File: config.mk
export PLATFORM = ihp-sg13g2
export DESIGN_NAME = imem_program_loader
export DESIGN_NICKNAME = d
export VERILOG_FILES = /design/src/rtl/imem_program_loader.sv
export SDC_FILE = /design/constraint.sdc
export NUM_CORES = 1
export LEC_CHECK = 0
export BUFFER_PORTS_ARGS = -buffer_cell sg13g2_buf_2
export CORE_MARGIN = 25
export CORE_UTILIZATION = 50
export CTS_CLUSTER_DIAMETER = 120
export CTS_CLUSTER_SIZE = 8
export DETAILED_ROUTE_END_ITERATION = 8
export GPL_TIMING_DRIVEN = 0
export PLACE_DENSITY = 0.73
export REMOVE_ABC_BUFFERS = 1
export SLEW_MARGIN = 10
export SYNTH_ARGS = -nofsm -noshare
export SYNTH_HDL_FRONTEND = slang
export SYNTH_SLANG_ARGS = --single-unit
File: constraint.sdc
create_clock -name clock -period 3.3 [get_ports clock]
set_clock_uncertainty 0.1 [all_clocks]
set_input_delay 0.495 -clock clock [delete_from_list [all_inputs] [get_ports clock]]
set_output_delay 0.495 -clock clock [all_outputs]
set_load 0.005 [all_outputs]
File: src/rtl/imem_program_loader.sv
// Byte-stream boot loader: assembles big-endian 16-bit words and writes them into instruction memory.
// Optional trailing checksum byte when LOADER_CHECKSUM_EN is defined.
module imem_program_loader #(
    parameter logic [15:0] BASE_ADDR = 16'h0000,
    parameter logic [15:0] ADDR_STEP = 16'd4,
    parameter int unsigned MAX_WORDS = 256
) (
    input  logic        clock,
    input  logic        reset,
    input  logic        start,
    input  logic [7:0]  byte_in,
    input  logic        byte_valid,
    output logic        byte_ready,
    output logic        mem_we,
    output logic [15:0] mem_addr,
    output logic [15:0] mem_wdata,
    output logic        busy,
    output logic        done,
    output logic        error,
    output logic        cpu_hold,
    output logic [3:0]  dbg_state_o
);

    typedef enum logic [3:0] {
        IDLE    = 4'd0,
        LEN_HI  = 4'd1,
        LEN_LO  = 4'd2,
        DATA_HI = 4'd3,
        DATA_LO = 4'd4,
        WRITE   = 4'd5,
        DONE    = 4'd7,
`ifdef LOADER_CHECKSUM_EN
        CHK     = 4'd6,
`endif
        ERR     = 4'd8
    } state_t;

    localparam logic [16:0] MAX_W = 17'(MAX_WORDS);

    state_t      state_q, state_d;
    state_t      fin_state;
    logic [15:0] count_q, count_d;
    logic [7:0]  len_hi_q, len_hi_d;
    logic [7:0]  hi_q, hi_d;
    logic [15:0] addr_q, addr_d;
    logic [15:0] wdata_q, wdata_d;
    logic        busy_q, busy_d;
    logic        xfer;
    logic [15:0] len_word;
`ifdef LOADER_CHECKSUM_EN
    logic [7:0]  sum_q, sum_d;
`endif

    // Handshake: a byte moves on every rising edge where byte_valid && byte_ready;
    // byte_ready depends only on state, never on byte_valid.
    always_comb begin
        byte_ready = 1'b0;
        unique case (state_q)
            LEN_HI, LEN_LO, DATA_HI, DATA_LO: byte_ready = 1'b1;
`ifdef LOADER_CHECKSUM_EN
            CHK:                              byte_ready = 1'b1;
`endif
            default:                          byte_ready = 1'b0;
        endcase
    end

    assign xfer     = byte_valid & byte_ready;
    assign len_word = {len_hi_q, byte_in};

`ifdef LOADER_CHECKSUM_EN
    assign fin_state = CHK;
`else
    assign fin_state = DONE;
`endif

    always_comb begin
        state_d  = state_q;
        count_d  = count_q;
        len_hi_d = len_hi_q;
        hi_d     = hi_q;
        addr_d   = addr_q;
        wdata_d  = wdata_q;
`ifdef LOADER_CHECKSUM_EN
        sum_d    = sum_q;
`endif
        unique case (state_q)
            IDLE, DONE, ERR: begin
                if (start) begin
                    state_d = LEN_HI;
                    addr_d  = BASE_ADDR;
`ifdef LOADER_CHECKSUM_EN
                    sum_d   = 8'h00;
`endif
                end
            end
            LEN_HI: begin
                if (xfer) begin
                    len_hi_d = byte_in;
                    state_d  = LEN_LO;
                end
            end
            LEN_LO: begin
                if (xfer) begin
                    count_d = len_word;
                    if (len_word == 16'd0) begin
                        state_d = fin_state;
                    end else if ({1'b0, len_word} > MAX_W) begin
                        state_d = ERR;
                    end else begin
                        state_d = DATA_HI;
                    end
                end
            end
            DATA_HI: begin
                if (xfer) begin
                    hi_d    = byte_in;
                    state_d = DATA_LO;
`ifdef LOADER_CHECKSUM_EN
                    sum_d   = sum_q + byte_in;
`endif
                end
            end
            DATA_LO: begin
                if (xfer) begin
                    wdata_d = {hi_q, byte_in};
                    state_d = WRITE;
`ifdef LOADER_CHECKSUM_EN
                    sum_d   = sum_q + byte_in;
`endif
                end
            end
            WRITE: begin
                // Address advances only after the strobe cycle, so it is stable while mem_we=1.
                addr_d  = addr_q + ADDR_STEP;
                count_d = count_q - 16'd1;
                state_d = (count_q == 16'd1) ? fin_state : DATA_HI;
            end
`ifdef LOADER_CHECKSUM_EN
            CHK: begin
                if (xfer) begin
                    state_d = ((sum_q + byte_in) == 8'h00) ? DONE : ERR;
                end
            end
`endif
            default: state_d = IDLE;
        endcase
    end

    assign busy_d = !((state_d == IDLE) || (state_d == DONE) || (state_d == ERR));

    always_ff @(posedge clock or posedge reset) begin
        if (reset) begin
            state_q  <= IDLE;
            count_q  <= 16'd0;
            len_hi_q <= 8'h00;
            hi_q     <= 8'h00;
            addr_q   <= BASE_ADDR;
            wdata_q  <= 16'h0000;
            busy_q   <= 1'b0;
`ifdef LOADER_CHECKSUM_EN
            sum_q    <= 8'h00;
`endif
        end else begin
            state_q  <= state_d;
            count_q  <= count_d;
            len_hi_q <= len_hi_d;
            hi_q     <= hi_d;
            addr_q   <= addr_d;
            wdata_q  <= wdata_d;
            busy_q   <= busy_d;
`ifdef LOADER_CHECKSUM_EN
            sum_q    <= sum_d;
`endif
        end
    end

    assign mem_we      = (state_q == WRITE);
    assign mem_addr    = addr_q;
    assign mem_wdata   = wdata_q;
    assign busy        = busy_q;
    assign done        = (state_q == DONE);
    assign error       = (state_q == ERR);
    assign cpu_hold    = (state_q != DONE);
    assign dbg_state_o = state_q;

endmodule

==> results, run 1 <==
- Port buffering added just over 50 buffers.
- The H-tree was split into 4 levels.
- The launch point of the worst hold path is mem_wdata[4].
- The standard cell core area is approximately 11000 um2.
- sg13g2_dfrbpq_1 is the most common cell in the netlist.
- The final HPWL from detailed placement is roughly 9.0 mm.
- The clock network latency to the later pin of the worst-skew pair is 0.33 ns.
- The kind of end point of the critical path is a primary output.
- The netlist uses 34 different library cells.
- The kind of cell adding the most delay to the critical path is buffers and inverters.
- The count of buffer and inverter cells on the critical path is 6.
- The pin count of the biggest net entering global routing is 17.
- For this design the top-level I/O count stands at between 50 and 60.
- By area the synthesized netlist is led by sg13g2_dfrbpq_1 55%, sg13g2_mux2_1 7.6%, sg13g2_o21ai_1 4.9%.
- The worst hold path was traced through 2 stages.
- The worst setup path is launched from a flop.
- The category of the most critical setup path is reg2out.
- The cell with the largest stage delay on the worst path is sg13g2_buf_1.
- The startpoint of the most critical register-to-register path is dbg_state_o[2].
- Clock tree synthesis found a total of 67 sinks.
- In this run the cell area of the synthesized design comes to about 6000 um2.
- The hold buffer count at cts is 0.
- The global placer's final weighted congestion is between 0.4 and 0.5.
- The count of inserted antenna diode cells is 0.
- The number of nets in the final layout is 430.
- The worst slew margin relative to its limit is 83.24%.
- The number of core rows is 28.
- In this run the critical register-to-register path is captured at count_q[11].
- After clock tree synthesis, the setup repair step added 0 buffers.
- Summed over all cells, the static leakage comes to 322.3 nW.
- The number of remaining DRC errors is 0.
- The first global-routing pass estimated 18.85 mm of wire.
- Sorting the synthesized cells by how often they occur yields 67 x sg13g2_dfrbpq_1, 32 x sg13g2_o21ai_1, 31 x sg13g2_nand2_1, 26 x sg13g2_inv_1, 25 x sg13g2_mux2_1.
- The die is roughly 160 um wide.
- The setup check on the worst reg-to-reg path leaves a slack of approximately 1.5 ns.
- Power comes to about 2.8 mW.
- After filler insertion, the fill cell instance count of the layout stands at ~600.
- The number of gates resized after CTS was 0.
- The combined global-route utilization of all metal layers is under 10%.
- The cell count after synthesis is 332.
- The clock passes through at most 2 buffers.
- The fraction of the yosys area taken by sequential cells is 55.02%.
- At the worst endpoint, the arrival time is ~1.6 ns.
- Across the run, the number of max-cap violations was 0.
- For the worst flop-to-flop path, the logic depth is 7.
- The total global routing overflow is 0.
- The remaining antenna violation count after routing is 0.
- For this block, the via count after detailed routing is 2727.
- For the final routed database, the setup TNS stands at 0 ns.
- The number of buffers created by CTS is 17.
- The leading register cell type out of synthesis is sg13g2_dfrbpq_1.
- The post-synthesis to final-layout area growth is 16.82%.
- After clock tree synthesis, the clock-pin slew on the worst setup and hold paths is ~0.03 ns.
- In this run, the number of DRC markers left after iteration 0 of detailed routing was 208.
- STA puts the critical path data required time at between 2 and 3 ns.
- The type of the tightest min-delay check is reg2reg.
- The via count of the first global-routing pass is between 2000 and 3000.
- The die covers between 20000 and 30000 um2.
- In this run, synthesis produced a sequential element count of 67.
- The fraction of the cycle the final worst path needs is between 60 and 70%.
- For the pin with the worst max-slew slack, the measured transition is ~0.42 ns.
- The wire length per cell is 27.53 um.
- The max-fanout violation count came to 1.
- In the final layout, the share of cells above drive strength 1 is around 18%.
- The height of the die is 159.2 um.
- The minimum clock period after layout is ~2.2 ns.
- Setup repair after global routing left no endpoint under its margin.
- The signal on the critical path passes through buf_1 -> buf_1 -> nor2b_1 -> nand2_1 -> buf_1 -> inv_1 -> buf_1 -> buf_2.
- The critical-path maximum fanout is 8.
- The cell taking the most area after synthesis is sg13g2_dfrbpq_1.
- The initial utilization of the core area, before any placement, comes to 51.96%.
- The power density normalized to cell area is 406.8 nW/um2.
- The number of antenna violations at the first check in global routing was 0.
- The largest vdd supply drop is 3.668 mV.
- The number of hold-slack violations in the final timing report is 0.
- The final count of negative-setup-slack endpoints is 0.
- For hold timing, the worst endpoint is mem_wdata[4].
- The fmax is about 0.46 GHz.
- A synthesized cell averages roughly 18 um2.
- The flow inserted 0 tap cells.
- The cell that appears most often on the critical path is sg13g2_buf_1.
- The share of the synthesized area in the top cell type is approximately 55%.
- The total wirelength of the detailed-routed design is around 12 mm.
- Using the TritonRoute via totals, the vias-per-cell ratio works out to about 6.4.
- The synthesis warning total is 1.
- The checks that failed: fanout limit.
- The number of iterations in the first detailed-routing pass is 4.
- The largest single stage delay on the critical path is around 0.2 ns.
- The clock root buffer is sg13g2_buf_4.
- The count of pins over their slew limit was 0.
- TritonCTS built the clock tree.
- The run finished, with violations left.
tightest hold or removal path: cells and delay by family (launching register included):
kind,cells,cell delay (ns)
flops,1,0.18
compound gates,1,0.04
simple gates,1,0.04
cells by family (layout without fill, tap and decap cells):
kind of cell	after synthesis	after routing	synth area share, %
AOI/OAI and AO/OA	72	72	12.32
xor gates and xnor gates	2	2	0.4866
buffers and inverters	43	139	5.079
DFF	67	67	55.02
muxes	25	25	7.604
other	1	2	0.1217
and+or+nand+nor	122	122	19.37
layer usage:
metal / wire length (um) / GRT usage, % / vias up
Metal5: 0 / 0 / -
Metal4: 536 / 0.1399 / 0
Metal3: 4713 / 9.100 / 91
Metal2: 6558 / 18.08 / 1231
Metal1: - / - / 1405
through the flow:
step / util [%] / hold slack, ns / instance area (um2) / cells / setup slack, ns
global placement: 54.65 / 0.1731 / 6274 / 367 / 0.7812
global route: 60.70 / 0.1980 / 6969 / 429 / 0.9784
detailed placement: 56.67 / 0.1768 / 6506 / 399 / 1.478
finish: 60.70 / 0.1811 / 6969 / 429 / 1.125
CTS: 60.70 / 0.1868 / 6969 / 429 / 1.121
floorplan: - / 0.1702 / 5812 / 316 / 1.326
worst max-delay path by stage:
stage | startpoint | endpoint | cells past startpoint
2_1_floorplan | reset | busy | 1
3_3_place_gp | byte_valid | count_q[11] | 6
3_5_place_dp | dbg_state_o[0] | mem_we | 8
4_1_cts | dbg_state_o[0] | mem_we | 8
5_1_grt | dbg_state_o[0] | mem_we | 8
6_report | dbg_state_o[0] | mem_we | 8
registers in the layout, indices dropped and copies added, names as in the netlist:
name / count
hi_q: 8
mem_addr: 14
len_hi_q: 8
count_q: 16
dbg_state_o: 4
mem_wdata: 16
busy: 1
cells in the final DEF (no fill, tap or decap), types with 2 or more instances in the layout:
cell and count:
sg13g2_nor2b_1 9, sg13g2_or2_1 3, sg13g2_buf_2 51, sg13g2_nand3b_1 2, sg13g2_o21ai_1 32, sg13g2_nand2b_1 5, sg13g2_and3_1 2, sg13g2_a21oi_1 22
sg13g2_nor3_2 2, sg13g2_mux2_1 25, sg13g2_or4_1 4, sg13g2_dfrbpq_1 67, sg13g2_buf_1 32, sg13g2_or3_1 2, sg13g2_a221oi_1 10, sg13g2_nand3_1 21
sg13g2_a21o_1 5, sg13g2_nor4_1 9, sg13g2_and2_1 3, sg13g2_nor2_1 12, sg13g2_tielo 2, sg13g2_nor4_2 3, sg13g2_nor3_1 9, sg13g2_nand4_1 3
sg13g2_buf_8 16, sg13g2_nand2_1 31, sg13g2_a22oi_1 2, sg13g2_inv_1 39
report_power, final:
part | switching (mW) | total (mW) | internal [mW]
combinational | 0.301 | 0.584 | 0.283
clock | 0.233 | 0.610 | 0.376
sequential | 0.140 | 1.64 | 1.50
total | 0.675 | 2.84 | 2.16
final cells by class:
| type | count | area [um2] | share of cell area, % |
|---|---|---|---|
| tie cells | 2 | 14.52 | 0.2083 |
| clock buffers | 17 | 391.9 | 5.624 |
| multi-input cells | 221 | 2373 | 34.05 |
| inverters | 26 | 141.5 | 2.031 |
| repair buffers | 83 | 694.9 | 9.971 |
| clock inverters | 13 | 70.76 | 1.015 |
| flip-flops and latches | 67 | 3282 | 47.10 |
No activity file was read; power rests on OpenSTA's default activity.
==> run 2: changes to the inputs <==
- ABC_AREA: unset -> 1
- PLACE_DENSITY: 0.73 -> 0.76
- clock period: 3.3 -> 1.75 ns (I/O delays scaled with it)
==> run 2 against run 1 <==
Net effect:
- the run still ends with fanout limit unresolved
- register-to-register slack worse by 1.4 ns
- sequential power grew 93%
- die area fell by 0.50%
- non-clock buffer count fell by 2
- worst hold slack worse by 0.13 ns
- sequential share of layout area down 0.29 points
- total power is 99% higher
- cell area grew 0.62%
- global-route usage rose by 0.087 points
- clock power increased by 90%
- critical path type is now reg2reg
- largest cell class unchanged
==> results, run 2 <==
- Measured on the finished design, the core utilization comes to between 60% and 70%.
- Buffers added to address setup during post-CTS repair amount to 0.
- In the global route stage, overall resource usage came out at 6.655%.
- The chip width is 158.8 um.
- The vias per cell is 6.117.
- Among all cell types in the netlist, the one instantiated most often is sg13g2_dfrbpq_1.
- In this run the top signal layer used is Metal4.
- The number of antenna violations at the first check in global routing was 0.
- Once detail routing completed, the nets flagged for antenna violations numbered 0.
- The cell sitting at the root of the clock tree is a sg13g2_buf_4.
- Based on the critical path, the design can be clocked at up to ~0.63 GHz.
- The number of core rows is 28.
- The worst pin sits at a relative slew slack of 90.09%.
- In this run, the number of DRC markers left after iteration 0 of detailed routing was between 100 and 150.
- The static power due to leakage is between 300 and 400 nW.
- The number of hold-slack violations in the final timing report is 0.
- Clock-pin slew was measured on the worst setup and hold paths at approximately 0.03 ns.
- The total global routing overflow is 0.
- Dividing the final minimum period by the clock period gives 91.28%.
- The standard cell core area is between 10000 and 15000 um2.
- In this run the worst path has a maximum fanout of 8.
- The most frequent cell on the critical path is sg13g2_nand2_1.
- At the end of routability-driven placement, the weighted congestion stood at 0.5084.
- Dividing total power by cell area gives a power density of approximately 800 nW/um2.
- The cell taking the most area after synthesis is sg13g2_dfrbpq_1.
- Measured along the y axis, the die boundary spans about 160 um.
- The count of input and output buffers is approximately 50.
- The post-synthesis to final-layout area growth is 18.41%.
- TritonCTS built the clock tree.
- Data on the critical path is required at its endpoint by approximately 1.9 ns.
- In this design, the stage delay of the slowest critical-path cell is around 0.21 ns.
- The critical path is of the reg2reg type.
- Sorting the synthesized cells by area gives the leading types as sg13g2_dfrbpq_1 55%, sg13g2_o21ai_1 7.2%, sg13g2_nand2_1 6.5%.
- Ranked by instance count, the synthesized netlist is headed by 67 x sg13g2_dfrbpq_1, 53 x sg13g2_nand2_1, 47 x sg13g2_o21ai_1, 44 x sg13g2_inv_1, 44 x sg13g2_nor2_1.
- Traced cell by cell, the critical path runs through inv_2 -> nor2_2 -> nand2_2 -> nand2_1 -> nand2_2 -> inv_1 -> nand2_2 -> inv_1 -> buf_1 -> a21o_1 -> nor2b_1 -> nand2_1 -> nand2_1 -> nand2_1.
- The share of the Yosys chip area taken by registers is 55.43%.
- The HPWL after detailed placement is 9.288 mm.
- The first global-routing pass estimated 19.36 mm of wire.
- The maximum root-to-sink buffer count is 2.
- The net count of the finished layout is 478.
- 54 I/O pins were placed.
- CTS saw 67 sinks.
- After synthesis, the largest area contributor takes up between 50% and 60% of total cell area.
- The data arrival time of the worst path is between 1.5 and 2 ns.
- After detailed routing, the average wire length per cell comes to about 25 um.
- For the finished layout, the period the worst path requires is between 1.5 and 2 ns.
- The amount of wire on Metal4 after detailed routing is 432 um.
- The type of the tightest min-delay check is in2reg.
- The run finished, with violations left.
- The combined area of all synthesized cells is ~6000 um2.
- The slew of the pin with the lowest slew margin is approximately 0.25 ns.
- In the final layout, the share of cells above drive strength 1 is between 20% and 30%.
- The largest individual stage delay along the critical path comes from the cell sg13g2_dfrbpq_1.
- The number of tap cells added at floorplan is 0.
- After technology mapping, the gate count stands at 377.
- For this run, the number of Yosys warnings is 1.
- The max-fanout violation count is 1.
- The via count of the first global-routing pass is around 3000.
- The tool flagged a number of max-cap violations equal to 0.
- The area of the die is ~25000 um2.
- The number of distinct standard cells referenced by the synthesized netlist is 29.
- The kind of end point of the critical path is a flop.
- The total routed wire length on the Metal2 layer is 6.314 mm.
- The number of antenna diodes in the final layout is 0.
- The category of the worst setup path launch point is a flop.
- The count of pins over their slew limit is 0.
- VDD sags by at most slightly below 7 mV.
- The number of vias after detailed routing is between 2000 and 3000.
- CTS built an H-tree with a depth of 4.
- Leaving out fill and tap cells, the most frequent cell in the layout is sg13g2_dfrbpq_1.
- The library cells used most frequently in the layout, excluding fill and tap cells, are 67 x sg13g2_dfrbpq_1, 56 x sg13g2_inv_1, 54 x sg13g2_buf_2.
- The final setup TNS is 0 ns.
- Counting the buffers created by CTS gives 17.
- The checks that failed: fanout limit.
- The total length of routed Metal3 wires is 5.208 mm.
- The number of remaining DRC errors is 0.
- Setup repair after global routing left no endpoint under its margin.
- The design area is between 7000 and 8000 um2.
- The number of iterations in the first detailed-routing pass is 4.
- After clock tree synthesis, the flow added hold-fix buffers numbering 0.
- In the synthesized netlist the dominant register cell turns out to be sg13g2_dfrbpq_1.
- After detailed placement, the total cell area comes to between 6000 and 7000 um2.
- The final layout contains routed wiring with a total length of approximately 12 mm.
- The final count of negative-setup-slack endpoints is 0.
- Entering global routing, the biggest net connects 17 pins.
- A synthesized cell averages between 15 and 20 um2.
- At the later pin of the worst-skew pair, clock insertion delay measures 0.34 ns.
- The register bit count reported by yosys is between 60 and 70.
- The starting density of the core is 51.81%.
-- run 2: cell types whose count changed after synthesis, moves of 6 or more --
| cell | previous run | this run |
|---|---|---|
| sg13g2_a21oi_1 | 22 | 28 |
| sg13g2_nand2_1 | 31 | 53 |
| sg13g2_o21ai_1 | 32 | 47 |
| sg13g2_nor2_1 | 12 | 44 |
| sg13g2_mux2_1 | 25 | 8 |
| sg13g2_inv_1 | 26 | 44 |
| sg13g2_nand3_1 | 21 | 14 |
| sg13g2_inv_2 | 0 | 6 |
| sg13g2_a221oi_1 | 10 | 1 |
-- run 2: cell type report --
| type | count | area (um2) |
|---|---|---|
| Clock buffer | 17 | 391.9 |
| Clock inverter | 13 | 70.76 |
| Fill cell | 587 | 4418 |
| Inverter | 50 | 284.9 |
| Multi-Input combinational cell | 247 | 2268 |
| Sequential cell | 67 | 3282 |
| Tie cell | 2 | 14.52 |
| Timing Repair Buffer | 81 | 700.4 |
-- run 2: path summary, 6_finish.rpt --
check / from / to / slack (ns) / depth (start not counted)
min: start / dbg_state_o[3] / 0.05 / 4
max reg2reg: dbg_state_o[2] / busy / 0.15 / 14
min reg2reg: hi_q[1] / hi_q[1] / 0.19 / 2
max: dbg_state_o[2] / busy / 0.15 / 14
min in group asynchronous: reset / len_hi_q[6] / 0.33 / 4
max in group asynchronous: reset / count_q[11] / 0.63 / 6
-- run 2: routing by layer --
layer / GRT usage, % / vias to the layer above
Metal1: - / 1491
Metal2: 16.66 / 1334
Metal3: 10.55 / 93
Metal4: 0.08777 / 0
Metal5: 0 / -
-- run 2: through the flow --
| step | std cells | hold slack [ns] | setup WS [ns] | power (mW) |
|---|---|---|---|---|
| after floorplan | 366 | 0.1680 | -0.06995 | 3.921 |
| after global placement | 417 | 0.1776 | -0.6862 | 4.371 |
| after detailed placement | 448 | 0.1832 | -0.1431 | 4.488 |
| after CTS | 478 | 0.05102 | 0.003052 | 5.656 |
| after global routing | 477 | 0.03934 | 0.01241 | 5.966 |
| final | 477 | 0.05333 | 0.1526 | 5.651 |
-- run 2: where the power goes --
part,switching (mW),internal [mW]
combinational,0.761,0.570
sequential,0.271,2.89
clock,0.444,0.711
-- run 2: kinds of logic (layout without fill, tap and decap cells) --
logic type	Yosys count	count (layout)	synth area share (%)
other cells	1	2	0.1226
xor+xnor	2	2	0.4902
simple gates	151	151	21.39
compound gates	86	86	13.66
buf+inv	62	161	6.465
flops	67	67	55.43
mux	8	8	2.451
-- run 2: timing repair --
item                                    in CTS  in global routing
endpoints found under the setup margin      14                 18
resized for setup                            4                  9
gates cloned                                 0                  0
-- run 2: critical path: cells and delay by family, from the launching register on --
family / cells / cell delay [ns]
compound gates: 1 / 0.16
buf+inv: 4 / 0.44
flops: 1 / 0.21
simple gates: 9 / 0.58
